===== src/rtl/sonic_addr_pkg.sv =====
// Shared constants and types for the sonic address sequencer slice.
package sonic_addr_pkg;

  localparam int unsigned ADDR_W = 13;
  localparam int unsigned CNT_W  = 14;

  typedef logic [ADDR_W-1:0] addr_t;

  typedef enum logic [1:0] {
    IDLE,
    RUN,
    FIN
  } seq_state_e;

endpackage


===== src/rtl/sonic_addr_wrap_counter.sv =====
// Registered ring address with load and wrap-to-0 increment.
// Optional SONIC_ADDR_SEQ_PARITY_EN adds a registered even-parity bit.
module sonic_addr_wrap_counter #(
  parameter int unsigned ADDR_W = sonic_addr_pkg::ADDR_W
) (
  input  logic              clk,
  input  logic              rst_n,
  input  logic              load,
  input  logic              inc,
  input  logic [ADDR_W-1:0] load_val,
  input  logic [ADDR_W-1:0] last,
  output logic [ADDR_W-1:0] addr
`ifdef SONIC_ADDR_SEQ_PARITY_EN
  ,
  output logic              addr_par
`endif
);

  logic [ADDR_W-1:0] addr_q, addr_d;

  always_comb begin
    addr_d = addr_q;
    if (load) begin
      addr_d = load_val;
    end else if (inc) begin
      addr_d = (addr_q == last) ? '0 : addr_q + ADDR_W'(1);
    end
  end

  always_ff @(posedge clk or negedge rst_n) begin
    if (!rst_n) begin
      addr_q <= '0;
    end else begin
      addr_q <= addr_d;
    end
  end

  assign addr = addr_q;

`ifdef SONIC_ADDR_SEQ_PARITY_EN
  logic par_q;

  // Parity tracks addr_d every cycle, so it stays in lockstep with addr_q.
  always_ff @(posedge clk or negedge rst_n) begin
    if (!rst_n) begin
      par_q <= 1'b0;
    end else begin
      par_q <= ^addr_d;
    end
  end

  assign addr_par = par_q;
`endif

endmodule


===== src/rtl/sonic_address_sequencer.sv =====
// Ring address generator feeding sonic_address_converter over valid/ready.
// Optional SONIC_ADDR_SEQ_PARITY_EN adds addr_par / par_err_inject.
module sonic_address_sequencer #(
  parameter int unsigned ADDR_W = sonic_addr_pkg::ADDR_W,
  parameter int unsigned CNT_W  = sonic_addr_pkg::CNT_W
) (
  input  logic              clk,
  input  logic              rst_n,
  input  logic [ADDR_W-1:0] cfg_base,
  input  logic [ADDR_W-1:0] cfg_last,
  input  logic [CNT_W-1:0]  cfg_len,
  input  logic              start,
  input  logic              abort,
  output logic [ADDR_W-1:0] addr_out,
  output logic              addr_valid,
  input  logic              addr_ready,
  output logic              busy,
  output logic              done,
  output logic [CNT_W-1:0]  sent_cnt
`ifdef SONIC_ADDR_SEQ_PARITY_EN
  ,
  output logic              addr_par,
  input  logic              par_err_inject
`endif
);

  import sonic_addr_pkg::*;

  seq_state_e        state_q, state_d;
  logic [CNT_W-1:0]  len_q, len_d;
  logic [CNT_W-1:0]  cnt_q, cnt_d;
  logic [CNT_W-1:0]  cnt_inc;
  logic [ADDR_W-1:0] last_q, last_d;
  logic              done_q, done_d;
  logic              load, inc, hs;

  // Valid is exactly "in RUN": it rises on start and falls only on the final beat or abort.
  assign addr_valid = (state_q == RUN);
  assign busy       = (state_q == RUN);
  assign done       = done_q;
  assign sent_cnt   = cnt_q;
  assign hs         = addr_valid && addr_ready;
  assign cnt_inc    = cnt_q + CNT_W'(1);

  always_comb begin
    state_d = state_q;
    len_d   = len_q;
    cnt_d   = cnt_q;
    last_d  = last_q;
    done_d  = 1'b0;
    load    = 1'b0;
    inc     = 1'b0;
    case (state_q)
      IDLE: begin
        if (start) begin
          if (cfg_len != '0) begin
            load    = 1'b1;
            len_d   = cfg_len;
            last_d  = cfg_last;
            cnt_d   = '0;
            state_d = RUN;
          end else begin
            done_d = 1'b1;
          end
        end
      end
      RUN: begin
        if (hs) begin
          cnt_d = cnt_inc;
          if (cnt_inc == len_q) begin
            state_d = FIN;
            done_d  = 1'b1;
          end else begin
            inc = 1'b1;
          end
        end
        if (abort) begin
          state_d = FIN;
          done_d  = 1'b1;
        end
      end
      FIN: begin
        state_d = IDLE;
      end
      default: begin
        state_d = IDLE;
      end
    endcase
  end

  always_ff @(posedge clk or negedge rst_n) begin
    if (!rst_n) begin
      state_q <= IDLE;
      len_q   <= '0;
      cnt_q   <= '0;
      last_q  <= '0;
      done_q  <= 1'b0;
    end else begin
      state_q <= state_d;
      len_q   <= len_d;
      cnt_q   <= cnt_d;
      last_q  <= last_d;
      done_q  <= done_d;
    end
  end

`ifdef SONIC_ADDR_SEQ_PARITY_EN
  logic par_raw;

  sonic_addr_wrap_counter #(
    .ADDR_W(ADDR_W)
  ) u_wrap (
    .clk      (clk),
    .rst_n    (rst_n),
    .load     (load),
    .inc      (inc),
    .load_val (cfg_base),
    .last     (last_q),
    .addr     (addr_out),
    .addr_par (par_raw)
  );

  assign addr_par = par_raw ^ par_err_inject;
`else
  sonic_addr_wrap_counter #(
    .ADDR_W(ADDR_W)
  ) u_wrap (
    .clk      (clk),
    .rst_n    (rst_n),
    .load     (load),
    .inc      (inc),
    .load_val (cfg_base),
    .last     (last_q),
    .addr     (addr_out)
  );
`endif

endmodule


===== config.mk =====
export PLATFORM = asap7
export DESIGN_NAME = sonic_address_sequencer
export DESIGN_NICKNAME = d
export VERILOG_FILES = /design/src/rtl/sonic_addr_pkg.sv /design/src/rtl/sonic_addr_wrap_counter.sv /design/src/rtl/sonic_address_sequencer.sv
export SDC_FILE = /design/constraint.sdc
export NUM_CORES = 1
export LEC_CHECK = 0
export ABC_AREA = 1
export BUFFER_PORTS_ARGS = -buffer_cell BUFx4_ASAP7_75t_R
export CAP_MARGIN = 20
export CORE_MARGIN = 1.2
export CORE_UTILIZATION = 40
export CORNER = TC
export DETAILED_ROUTE_END_ITERATION = 10
export PLACE_DENSITY = 0.71
export SETUP_SLACK_MARGIN = 30.0
export SYNTH_ARGS = -nofsm -noshare
export SYNTH_HDL_FRONTEND = slang
export SYNTH_SLANG_ARGS = --single-unit

===== constraint.sdc =====
# times in ps, capacitances in fF
create_clock -name clk -period 720 [get_ports clk]
set_input_delay 72 -clock clk [delete_from_list [all_inputs] [get_ports clk]]
set_output_delay 72 -clock clk [all_outputs]
set_load 0.5 [all_outputs]

Yosys cells after proc, flatten, opt, wreduce, memory -nomap -nowiden
Cells that the tools add are included.
Storage, ports and cells
  register bits after elaboration: 57
  output and inout port bits: 30
  logic and storage cells: 49
Operators by class
  add/subtract/negate cells: 2
  equality and inequality tests: 8
  multiplexer cells: 25
  reduce and logical (&&, ||, !) cells: 8
Operators by type and width (number)
  $mux W14: 3
  $mux W13: 3
  $pmux W14 S2: 1
  $add A14 B1 Y14 const B: 1
  $eq A14 B14 Y1: 1
  $reduce_bool A14 Y1: 1
  $add A13 B1 Y13 const B: 1
  $eq A13 B13 Y1: 1
  $mux W1: 11
  $mux W2: 5
  $reduce_and A4 Y1: 2
  $ne A3 B2 Y1 const B: 2
  $ne A2 B2 Y1 const B: 2
  $pmux W2 S2: 1
  $reduce_bool A2 Y1: 2
  $reduce_and A3 Y1: 1
  $eq A2 B1 Y1 const B: 1
  $logic_not A2 Y1: 1
  $ne A2 B1 Y1 const B: 1
  $pmux W1 S2: 1
  $logic_and A1 B1 Y1: 1

Depth between registers and ports, before layout
Gate-level depths: netlist of run 1.
  word-level depth: 7
  gate-level depth with buffers: 15

Cells and area by module
Synthesis of run 1 repeated with hierarchy kept, for this count alone.
Unflattened totals
  cells, all modules: 492
  area, all modules: 64.181 µm²
By module, submodules not included
  sonic_address_sequencer: times used 1, cells an instance 355, area each 45.285 µm²
  sonic_addr_wrap_counter: times used 1, cells an instance 137, area each 18.896 µm²

Worst setup path before layout of run 1
OpenSTA, ideal clock, no wires.
  kind: reg-to-reg
  start: register cnt_q[4] (netlist: sent_cnt[4])
  end: register u_wrap.addr_q[12] (netlist: u_wrap.addr[12])
  setup time: 20.9 ps
  data arrival time: 371.7 ps
  slack: 327.4 ps
  cell stages (with the launch flop): 14
  clock period less this slack: 392.6 ps
  cell sequence: DFFASRHQNx1 -> NOR2x1 -> NAND2x1 -> NOR2x2 -> AOI21x1 -> NOR3x1 -> INVx1 -> AOI21x1 -> NAND2x1 -> NOR2x1 -> AOI21x1 -> BUFx6f -> OAI21x1 -> NAND2x2
On the way
  word-level cells in the longest chain between the ends: 6
Ends and longest elaborated chain
  from (decl): line sonic_address_sequencer.sv:31  | logic [CNT_W-1:0] cnt_q, cnt_d;
  from (signal assigned): line sonic_address_sequencer.sv:101  | cnt_q <= cnt_d;
  $add A14 B1 Y14: line sonic_address_sequencer.sv:43  | assign cnt_inc = cnt_q + CNT_W'(1);
  $eq A14 B14 Y1: line sonic_address_sequencer.sv:70  | if (cnt_inc == len_q) begin
  $mux W1: line sonic_address_sequencer.sv:70
  $mux W1: line sonic_address_sequencer.sv:68  | if (hs) begin
  $mux W1: line sonic_address_sequencer.sv:53  | case (state_q)
  $reduce_bool A2 Y1 (no line)
  to (signal assigned): line sonic_addr_wrap_counter.sv:34  | addr_q <= addr_d;
  to (decl): line sonic_addr_wrap_counter.sv:19  | logic [ADDR_W-1:0] addr_q, addr_d;
No other way between the ends.
A chain may end at the register's enable or synchronous reset.

Final worst setup path of run 1
  start: register cnt_q[0] (netlist: sent_cnt[0])
  end: register u_wrap.addr_q[3] (netlist: u_wrap.addr[3])
Same word-level chain as after synthesis.

==> results of run 1 <==
## through the flow
| stage | util | setup slack [ps] | hold slack [ps] | std cells |
|---|---|---|---|---|
| 2_1_floorplan | - | 327 | 50.8 | 510 |
| 3_3_place_gp | 0.484 | 213 | 67.5 | 659 |
| 3_5_place_dp | 0.484 | 205 | 68.3 | 659 |
| 4_1_cts | 0.496 | 251 | 33.7 | 675 |
| 5_1_grt | 0.496 | 228 | 30.8 | 675 |
| 6_report | 0.496 | 250 | 33.3 | 675 |
## worst paths after layout
path	slack, ps	endpoint	depth (start not counted)	from
setup / recovery	250	u_wrap.addr[3]	12	sent_cnt[0]
hold / removal	33	sent_cnt[10]	1	rst_n
setup reg to reg	250	u_wrap.addr[3]	12	sent_cnt[0]
hold reg to reg	68	sent_cnt[5]	1	sent_cnt[5]
max in group asynchronous	649	last_q[11]	1	rst_n
min in group clk	37	len_q[0]	2	cfg_len[0]
## per-layer routing
metal | wire [um] | part of all wire
M2 | 458 | 0.36
M3 | 610 | 0.48
M4 | 136 | 0.11
M5 | 58 | 0.046
M6 | 0 | 0
M7 | 0 | 0
## synthesized netlist by cell type, types with 2 or more instances
cell type	instances
AND2x2_ASAP7_75t_R	13
AND3x1_ASAP7_75t_R	11
AND4x1_ASAP7_75t_R	4
AO21x1_ASAP7_75t_R	40
AO22x1_ASAP7_75t_R	9
AO32x1_ASAP7_75t_R	4
AOI21x1_ASAP7_75t_R	17
BUFx2_ASAP7_75t_R	11
BUFx6f_ASAP7_75t_R	3
DFFASRHQNx1_ASAP7_75t_R	57
INVx1_ASAP7_75t_R	52
INVx2_ASAP7_75t_R	3
NAND2x1_ASAP7_75t_R	48
NAND2x2_ASAP7_75t_R	14
NAND3x1_ASAP7_75t_R	13
NOR2x1_ASAP7_75t_R	63
NOR2x2_ASAP7_75t_R	3
NOR3x1_ASAP7_75t_R	7
OA21x2_ASAP7_75t_R	2
OAI21x1_ASAP7_75t_R	36
OR2x2_ASAP7_75t_R	2
OR3x1_ASAP7_75t_R	3
OR4x1_ASAP7_75t_R	3
XNOR2x2_ASAP7_75t_R	12
XOR2x2_ASAP7_75t_R	18
## sequential cells by signal, summed over array words and instances (netlist names)
signal and count:
len_q 14, sent_cnt 14, last_q 13, u_wrap.addr 13, state_q 2, done 1
## final cells by class
class                           count  area share
Clock inverter                      1    0.000982
Tie cell                           57      0.0336
Clock buffer                       15      0.0242
Sequential cell                    57       0.291
Tap cell                           90      0.0354
Timing Repair Buffer               75       0.103
Multi-Input combinational cell    325       0.479
Inverter                           55      0.0330
## cells by family (layout without fill, tap and decap cells)
group / after synthesis / in the layout / synth area share
DFF: 57 / 57 / 0.354
and+or+nand+nor: 186 / 186 / 0.312
other: 1 / 57 / 0.000716
xor gates and xnor gates: 30 / 30 / 0.0788
buffers and inverters: 71 / 146 / 0.0637
AOI/OAI and AO/OA: 109 / 109 / 0.191
## where the power goes
group	leakage, uW	total (uW)	internal [uW]	switching (uW)
sequential	0.00920	170	130	40.2
combinational	0.0404	290	144	146
clock	0.00231	80.0	45.2	34.8
total	0.0519	540	319	221
==> flow_metrics.env, run 1 <==
export IMPL_run_status="finished, final reports clean"
export IMPL_num_fill_cells=801
export IMPL_grt_util_m2=0.160
export IMPL_slew_headroom=0.407
export IMPL_dp_hpwl_um=988
export IMPL_critical_path_endpoint_type="flop"
export IMPL_final_antenna_net_count=0
export IMPL_hold_class="in -> async"
export IMPL_site_row_count=45
export IMPL_worst_path_buf_inv=1
export IMPL_setup_worst_path_start_class="flop"
export IMPL_drt_drc_violations_left=0
export IMPL_most_common_layout_cells="BUFx4_ASAP7_75t_R (83), NOR2x1_ASAP7_75t_R (63), DFFASRHQNx1_ASAP7_75t_R (57), TIEHIx1_ASAP7_75t_R (57), INVx1_ASAP7_75t_R (52)"
export IMPL_finalCriticalPeriod_ps=470
export IMPL_crit_path_frequent_cell="AOI21x1_ASAP7_75t_R"
export IMPL_place_congestion=0.553
export IMPL_via_count_of_the_first_global_routing_pass=4169
export IMPL_synthesized_area_per_cell_sq_um=0.135
export IMPL_hold_viol_final=0
export IMPL_grt_total_usage=0.0746
export IMPL_finalSetupViolCount=0
export IMPL_cpPeakStageDelay_ps=89
export IMPL_synthDistinctLibCells=31
export IMPL_crit_arrival_ps=513
export IMPL_htree_levels=3
export IMPL_final_nets=625
export IMPL_port_buffers=74
export IMPL_route_vias_total=4279
export IMPL_worstMarginPinSlew_ps=190
export IMPL_endpoint_required_time_on_the_critical_path_ps=763
export IMPL_route_detailed_wl_per_inst_um=1.87
export IMPL_seq_area_frac_synth=0.354
export IMPL_p_per_area_nw_per_um2=7280
export IMPL_critical_path_top_delay_family="simple AND/OR/NAND/NOR gates"
export IMPL_cts_reportedPaths_clkPinSlew_ps=20
export IMPL_die_w_um=14.8
export IMPL_dieArea_sq_um=218
export IMPL_power_uw=540
export IMPL_clk_latency_ps=62
export IMPL_achievable_frequency_mhz=2130
export IMPL_grtUsagem4=0.0279
export IMPL_cts_resized=0
export IMPL_ys_ff_latch=57
export IMPL_clock_root_buffer="BUFx4_ASAP7_75t_R"
export IMPL_yosysWarnings=1
export IMPL_ys_top_cells_by_area="DFFASRHQNx1_ASAP7_75t_R (35%), NOR2x1_ASAP7_75t_R (9.0%), NAND2x1_ASAP7_75t_R (6.9%)"
export IMPL_maximum_number_of_pins_on_one_net_before_global_route_repair=58
export IMPL_timing_critical_path_slowest_stage_cell="DFFASRHQNx1_ASAP7_75t_R"
export IMPL_finalMaxSlewViolations=0
export IMPL_post_synth_inst_count=454
export IMPL_route_detailed_vias_per_inst=6.34
export IMPL_synth_largest_area_cell="DFFASRHQNx1_ASAP7_75t_R"
export IMPL_grt_util_m3=0.146
export IMPL_floorplan_die_height_um=14.8
export IMPL_clock_tree_buffer_depth=2
export IMPL_gr_max_usage_layer="M2"
export IMPL_io_pins=75
export IMPL_grt_overflow_total=0
export IMPL_crit_fanout=13
export IMPL_routed_wl_um=1260
export IMPL_post_cts_setup_buffers=0
export IMPL_max_capacitance_violation_count=0
export IMPL_initial_utilization=0.408
export IMPL_finClkSkew_ps=4.28
export IMPL_diodes=0
export IMPL_rsz0062_at_grt="false"
export IMPL_cp_cell_sequence="NOR2x2 -> NAND2x2 -> NOR2x2 -> AOI21x1 -> NOR3x1 -> INVx1 -> AOI21x1 -> NAND2x1 -> NOR2x1 -> AOI21x1 -> OAI21x1 -> NAND2x2"
export IMPL_core_region_area_sq_um=150
export IMPL_max_vdd_ir_drop_mv=1.59
export IMPL_synthArstFlopShare=1.00
export IMPL_synthFlopType="DFFASRHQNx1_ASAP7_75t_R"
export IMPL_tritoncts_num_buffers=9
export IMPL_drive_above_1_share=0.274
export IMPL_multi_input_comb_area_sq_um=35.5
export IMPL_cts_tree="done"
export IMPL_netlist_area_leader_share=0.354
export IMPL_final_seq_area_sq_um=21.6
export IMPL_critPathKind="reg -> reg"
export IMPL_numClockSinks=57
export IMPL_placed_area_sq_um=72.4
export IMPL_post_synth_instance_area_sq_um=61.1
export IMPL_drt_first_iter_violations=98
export IMPL_drt_pass1_iterations=3
export IMPL_layout_area_overhead_vs_synth_pct=21.5
export IMPL_wire_length_of_the_first_global_routing_pass_um=2020
export IMPL_final_common_cell="BUFx4_ASAP7_75t_R"
export IMPL_ctsHoldBuffers=0
export IMPL_post_route_cell_area_sq_um=74.2
export IMPL_final_period_utilization=0.652
export IMPL_fin_tns_setup_ps=0
export IMPL_power_leakage_uw=0.0519
No activity file was read; power rests on OpenSTA's default activity.
==> run 2, diff against run 1 <==
==> constraint.sdc (replaced) <==
# times in ps, capacitances in fF
create_clock -name clk -period 435 [get_ports clk]
set_input_delay 43.5 -clock clk [delete_from_list [all_inputs] [get_ports clk]]
set_output_delay 43.5 -clock clk [all_outputs]
set_load 0.5 [all_outputs]
==> run 2 against run 1 <==
Effect of this change: clock power increased by 51%; sequential power up 64%; combinational power is 73% higher; maximum frequency up 21%; die area unchanged; via count up 1.8%; first-iteration DRC count shrank 43%; core utilization up 1.1 points; register-to-register slack worse by 200 ps.
==> flow_metrics.env, run 2 (same netlist as run 1, synthesis figures left out) <==
export IMPL_final_common_cell="BUFx4_ASAP7_75t_R"
export IMPL_hold_viol_final=0
export IMPL_detail_route_wirelength_m2_um=464
export IMPL_achievable_frequency_mhz=2580
export IMPL_drt_pass1_iterations=4
export IMPL_share_clk_of_total_power=0.134
export IMPL_cts_reportedPaths_clkPinSlew_ps=20
export IMPL_clk_latency_ps=62
export IMPL_dp_hpwl_um=991
export IMPL_fin_tns_setup_ps=0
export IMPL_p_seq_frac=0.309
export IMPL_drive_above_1_share=0.299
export IMPL_max_vdd_ir_drop_mv=2.99
export IMPL_crit_fanout=13
export IMPL_critPathKind="reg -> reg"
export IMPL_timing_reg2reg_worst_path_depth=13
export IMPL_htree_levels=3
export IMPL_final_period_utilization=0.892
export IMPL_final_seq_area_sq_um=21.6
export IMPL_slew_headroom=0.509
export IMPL_endpoint_required_time_on_the_critical_path_ps=479
export IMPL_most_common_layout_cells="BUFx4_ASAP7_75t_R (83), NOR2x1_ASAP7_75t_R (61), DFFASRHQNx1_ASAP7_75t_R (57), TIEHIx1_ASAP7_75t_R (57), INVx1_ASAP7_75t_R (51)"
export IMPL_num_fill_cells=787
export IMPL_r2r_end="u_wrap.addr[1]"
export IMPL_final_antenna_net_count=0
export IMPL_max_capacitance_violation_count=0
export IMPL_finClkSkew_ps=3.52
export IMPL_ctsHoldBuffers=0
export IMPL_drt_drc_violations_left=0
export IMPL_route_detailed_vias_per_inst=6.30
export IMPL_grt_total_usage=0.0748
export IMPL_routed_wl_m3_um=632
export IMPL_rsz0062_at_grt="false"
export IMPL_power_frac_comb=0.557
export IMPL_route_vias_total=4358
export IMPL_worstMarginPinSlew_ps=157
export IMPL_finalMaxSlewViolations=0
export IMPL_route_m4_wl_um=134
export IMPL_dieArea_sq_um=218
export IMPL_finalCriticalPeriod_ps=388
export IMPL_hold_ws_ps=0.967
export IMPL_cts_tree="done"
export IMPL_io_pins=75
export IMPL_drt_first_iter_violations=56
export IMPL_route_detailed_wl_per_inst_um=1.84
export IMPL_clock_tree_buffer_depth=2
export IMPL_port_buffers=74
export IMPL_die_w_um=14.8
export IMPL_site_row_count=45
export IMPL_critical_path_endpoint_type="flop"
export IMPL_layout_core_utilization=0.507
export IMPL_maximum_number_of_pins_on_one_net_before_global_route_repair=79
export IMPL_via_count_of_the_first_global_routing_pass=4185
export IMPL_regToRegSetupSlack_ps=47
export IMPL_finalSetupViolCount=0
export IMPL_floorplan_die_height_um=14.8
export IMPL_setup_worst_path_start_class="flop"
export IMPL_sw_share=0.416
export IMPL_routed_wl_um=1280
export IMPL_multi_input_comb_area_sq_um=35.7
export IMPL_run_status="finished, final reports clean"
export IMPL_hold_class="in -> async"
export IMPL_tritoncts_num_buffers=9
export IMPL_grt_overflow_total=0
export IMPL_timing_rr_start="sent_cnt[3]"
export IMPL_wire_length_of_the_first_global_routing_pass_um=2050
export IMPL_place_congestion=0.545
export IMPL_numClockSinks=57
export IMPL_layout_area_overhead_vs_synth_pct=24.1
export IMPL_intPower_uw=527
export IMPL_p_per_area_nw_per_um2=11900
export IMPL_diodes=0
export IMPL_core_region_area_sq_um=150
export IMPL_power_leakage_uw=0.0551
export IMPL_crit_arrival_ps=432
export IMPL_clock_root_buffer="BUFx4_ASAP7_75t_R"
export IMPL_initial_utilization=0.408
export IMPL_final_nets=642
export IMPL_power_switching_uw=375
==> run 2: cell types whose count changed in the layout (fill, tap and decap cells not counted), sizes merged <==
cell | before | now
BUF | 90 | 104
INV | 56 | 59
==> run 2: worst max-delay path by stage <==
stage / startpoint / end / slack [ps] / depth (start not counted)
6_report: sent_cnt[3] / u_wrap.addr[1] / 47 / 13
5_1_grt: sent_cnt[3] / u_wrap.addr[2] / 32 / 13
2_1_floorplan: sent_cnt[4] / u_wrap.addr[12] / 42 / 13
3_5_place_dp: sent_cnt[1] / u_wrap.addr[1] / 21 / 13
4_1_cts: sent_cnt[6] / u_wrap.addr[1] / 34 / 13
3_3_place_gp: sent_cnt[1] / u_wrap.addr[12] / 27 / 13
==> run 2: cell type report <==
| class | instances | share of cell area |
|---|---|---|
| multi-input cells | 325 | 0.470 |
| inverters | 55 | 0.0325 |
| flip-flops and latches | 57 | 0.285 |
| clock inverters | 4 | 0.00404 |
| tie cells | 57 | 0.0329 |
| clock buffers | 12 | 0.0181 |
| well taps | 90 | 0.0346 |
| repair buffers | 92 | 0.123 |
==> run 2: repair_timing <==
item | 4_1_cts | 5_1_grt
resized for setup | 1 | 4
setup buffers | 1 | 9
pin swaps | 0 | 2
endpoints found under the setup margin | 13 | 13
==> run 2: critical path, stage by stage (launching register included) <==
cell,delay (ps)
DFFASRHQNx1_ASAP7_75t_R,73
NOR2x2_ASAP7_75t_R,29
NAND2x2_ASAP7_75t_R,27
NOR2x2_ASAP7_75t_R,30
AOI21x1_ASAP7_75t_R,30
NOR3x1_ASAP7_75t_R,28
INVx1_ASAP7_75t_R,18
AOI21x1_ASAP7_75t_R,14
NAND2x1_ASAP7_75t_R,16
NOR2x1_ASAP7_75t_R,12
AOI21x1_ASAP7_75t_R,14
BUFx4f_ASAP7_75t_R,33
OAI21x1_ASAP7_75t_R,20
NAND2x2_ASAP7_75t_R,18
==> run 2: metal layers <==
metal,global-route usage,share of wire,vias up
M6,0,0,0
M4,0.0354,0.11,43
M2,0.158,0.36,2384
M3,0.151,0.50,231
M5,0.0204,0.035,0
M1,-,-,1700
M7,0,0,-
==> run 2: through the flow <==
| step | cell area, sq um | cells | total power [uW] | worst slack, ps |
|---|---|---|---|---|
| 4_1_cts | 74.9 | 683 | 900 | 34.5 |
| 6_report | 75.8 | 692 | 902 | 46.9 |
| 3_3_place_gp | 73.1 | 666 | 770 | 26.6 |
| 3_5_place_dp | 73.1 | 666 | 776 | 20.8 |
| 5_1_grt | 75.8 | 692 | 939 | 32.3 |
| 2_1_floorplan | 63.5 | 510 | 693 | 42.4 |
==> run 2: power by group through the flow <==
stage / Sequential (uW) / Combinational (uW) / Clock, uW
final: 279 / 502 / 121
after global routing: 284 / 527 / 128
after CTS: 280 / 497 / 123
after detailed placement: 285 / 492 / 0
after global placement: 284 / 487 / 0
after floorplan: 274 / 419 / 0
==> run 3, diff against run 2 <==
--- a/config.mk
+++ b/config.mk
@@ -5,14 +5,13 @@
 export SDC_FILE = /design/constraint.sdc
 export NUM_CORES = 1
 export LEC_CHECK = 0
-export ABC_AREA = 1
-export BUFFER_PORTS_ARGS = -buffer_cell BUFx4_ASAP7_75t_R
 export CAP_MARGIN = 20
 export CORE_MARGIN = 1.2
 export CORE_UTILIZATION = 40
 export CORNER = TC
 export DETAILED_ROUTE_END_ITERATION = 10
-export PLACE_DENSITY = 0.71
+export DONT_BUFFER_PORTS = 1
+export PLACE_DENSITY = 0.67
 export SETUP_SLACK_MARGIN = 30.0
 export SYNTH_ARGS = -nofsm -noshare
 export SYNTH_HDL_FRONTEND = slang
==> run 3 against run 2 <==
Effect of this change: hold slack improved by 2.3 ps; critical path type unchanged; core utilization decreased by 1.4 points; first-iteration DRC count increased by 120%.
==> flow_metrics.env, run 3 <==
export IMPL_run_status="finished, final reports clean"
export IMPL_worstMarginPinSlew_ps=261
export IMPL_ys_ff_latch=57
export IMPL_placed_area_sq_um=57.6
export IMPL_place_congestion=0.582
export IMPL_final_period_utilization=0.922
export IMPL_floorplan_die_height_um=13.9
export IMPL_endpoint_required_time_on_the_critical_path_ps=480
export IMPL_critical_path_endpoint_type="flop"
export IMPL_dp_hpwl_um=911
export IMPL_maximum_number_of_pins_on_one_net_before_global_route_repair=58
export IMPL_fin_tns_setup_ps=0
export IMPL_intPower_uw=513
export IMPL_site_row_count=42
export IMPL_grt_overflow_total=0
export IMPL_hold_class="in -> reg"
export IMPL_p_per_area_nw_per_um2=12600
export IMPL_rsz0062_at_grt="true"
export IMPL_wire_length_of_the_first_global_routing_pass_um=1950
export IMPL_tritoncts_num_buffers=9
export IMPL_cts_reportedPaths_clkPinSlew_ps=21
export IMPL_synth_largest_area_cell="DFFASRHQNx1_ASAP7_75t_R"
export IMPL_finalCriticalPeriod_ps=401
export IMPL_final_antenna_net_count=0
export IMPL_post_route_cell_area_sq_um=64.0
export IMPL_setup_worst_path_start_class="flop"
export IMPL_seq_area_frac_synth=0.405
export IMPL_sw_share=0.365
export IMPL_power_switching_uw=295
export IMPL_route_detailed_vias_per_inst=7.00
export IMPL_numClockSinks=57
export IMPL_clk_latency_ps=62
export IMPL_drive_above_1_share=0.329
export IMPL_finalMaxSlewViolations=0
export IMPL_io_pins=75
export IMPL_power_leakage_uw=0.0439
export IMPL_core_region_area_sq_um=130
export IMPL_most_common_layout_cells="DFFASRHQNx1_ASAP7_75t_R (57), TIEHIx1_ASAP7_75t_R (57), BUFx2_ASAP7_75t_R (54)"
export IMPL_p_seq_frac=0.367
export IMPL_port_buffers=0
export IMPL_final_nets=547
export IMPL_achievable_frequency_mhz=2490
export IMPL_share_clk_of_total_power=0.178
export IMPL_synthDistinctLibCells=32
export IMPL_most_instantiated_library_cell_after_synthesis="DFFASRHQNx1_ASAP7_75t_R"
export IMPL_layout_area_overhead_vs_synth_pct=20.0
export IMPL_routed_wl_um=1240
export IMPL_grt_total_usage=0.0783
export IMPL_crit_arrival_ps=446
export IMPL_route_vias_total=4136
export IMPL_route_detailed_wl_per_inst_um=2.09
export IMPL_post_synth_instance_area_sq_um=53.3
export IMPL_finClkSkew_ps=4.03
export IMPL_max_capacitance_violation_count=0
export IMPL_initial_utilization=0.411
export IMPL_diodes=0
export IMPL_yosysWarnings=1
export IMPL_slew_headroom=0.184
export IMPL_drt_pass1_iterations=4
export IMPL_die_w_um=13.9
export IMPL_finalSetupViolCount=0
export IMPL_cts_tree="done"
export IMPL_crit_fanout=14
export IMPL_via_count_of_the_first_global_routing_pass=3750
export IMPL_critPathKind="reg -> reg"
export IMPL_max_vdd_ir_drop_mv=3.95
export IMPL_drt_drc_violations_left=0
export IMPL_clock_root_buffer="BUFx4_ASAP7_75t_R"
export IMPL_drt_first_iter_violations=123
export IMPL_netlist_top_cells_count="DFFASRHQNx1_ASAP7_75t_R (57), AO21x1_ASAP7_75t_R (49), INVx1_ASAP7_75t_R (45)"
export IMPL_synthFlopType="DFFASRHQNx1_ASAP7_75t_R"
export IMPL_post_synth_inst_count=388
export IMPL_power_frac_comb=0.454
export IMPL_htree_levels=3
export IMPL_synthArstFlopShare=1.00
export IMPL_netlist_area_leader_share=0.405
export IMPL_synthesized_area_per_cell_sq_um=0.137
export IMPL_hold_viol_final=0
export IMPL_ys_top_cells_by_area="DFFASRHQNx1_ASAP7_75t_R (41%), AO21x1_ASAP7_75t_R (8.0%), XOR2x2_ASAP7_75t_R (5.1%)"
export IMPL_clock_tree_buffer_depth=2
export IMPL_dieArea_sq_um=194
[run 3: area by class of cell]
cell class	count	area [sq um]
multi-input combinational	259	27.6
clock buffer	14	1.91
clock inverter	2	0.160
fill	704	65.8
tap	84	2.45
sequential	57	21.6
tie	57	2.49
inverter	45	1.97
timing repair buffer	73	5.77
[run 3: logic make-up after synthesis]
group           share of synthesized area
buf+inv                            0.0774
flops                               0.405
compound gates                      0.255
other cells                      0.000821
xor+xnor                           0.0812
simple gates                        0.180
[run 3: path summary, 6_finish.rpt]
kind,endpoint,slack [ps],startpoint,cells past startpoint
min reg2reg,last_q[6],75,last_q[6],2
min in group asynchronous,u_wrap.addr[3],25,rst_n,1
max reg2reg,u_wrap.addr[12],34,sent_cnt[4],9
max in group asynchronous,sent_cnt[12],352,rst_n,1
min,len_q[9],3,cfg_len[9],2
max,u_wrap.addr[12],34,sent_cnt[4],9
[run 3: worst max-delay path, cell delays in order, from the launching register on]
cell	delay, ps
DFFASRHQNx1_ASAP7_75t_R	62
OR5x1_ASAP7_75t_R	70
BUFx6f_ASAP7_75t_R	29
NOR2x2_ASAP7_75t_R	17
XNOR2x2_ASAP7_75t_R	39
AO221x1_ASAP7_75t_R	34
OR5x1_ASAP7_75t_R	52
BUFx6f_ASAP7_75t_R	29
NAND3x1_ASAP7_75t_R	15
AO32x1_ASAP7_75t_R	31
[run 3: power groups by stage]
stage | clock, uW | combinational (uW) | sequential (uW)
floorplan | 0 | 319 | 287
global placement | 0 | 342 | 300
detailed placement | 0 | 346 | 300
CTS | 146 | 366 | 297
global route | 151 | 387 | 302
finish | 144 | 367 | 297
[run 3: repair_timing]
item                                   CTS  global route
setup buffers                            2             1
pin swaps                                2             1
resized for setup                        3             3
endpoints found under the hold margin   87            14
hold buffers                            40            14
setup endpoints to repair               11            12
[run 3: routing by layer]
metal | vias to the layer above | global-route usage | wire length (um)
M1 | 1515 | - | -
M7 | - | 0 | 0
M2 | 2242 | 0.182 | 466
M3 | 312 | 0.143 | 553
M5 | 2 | 0.0327 | 71
M4 | 65 | 0.0282 | 143
M6 | 0 | 0 | 0
[run 3: metrics by stage]
| step | std cells | hold slack [ps] | setup slack, ps | power, uW | util |
|---|---|---|---|---|---|
| 3_5_place_dp | 518 | 23.9 | 18.5 | 646 | 0.443 |
| 5_1_grt | 591 | 0.0437 | 25.9 | 841 | 0.493 |
| 3_3_place_gp | 518 | 23.7 | 24.1 | 642 | 0.443 |
| 4_1_cts | 576 | 0.0125 | 31.8 | 808 | 0.484 |
| 2_1_floorplan | 444 | 22.3 | 31.1 | 606 | - |
| 6_report | 591 | 3.24 | 34.0 | 808 | 0.493 |
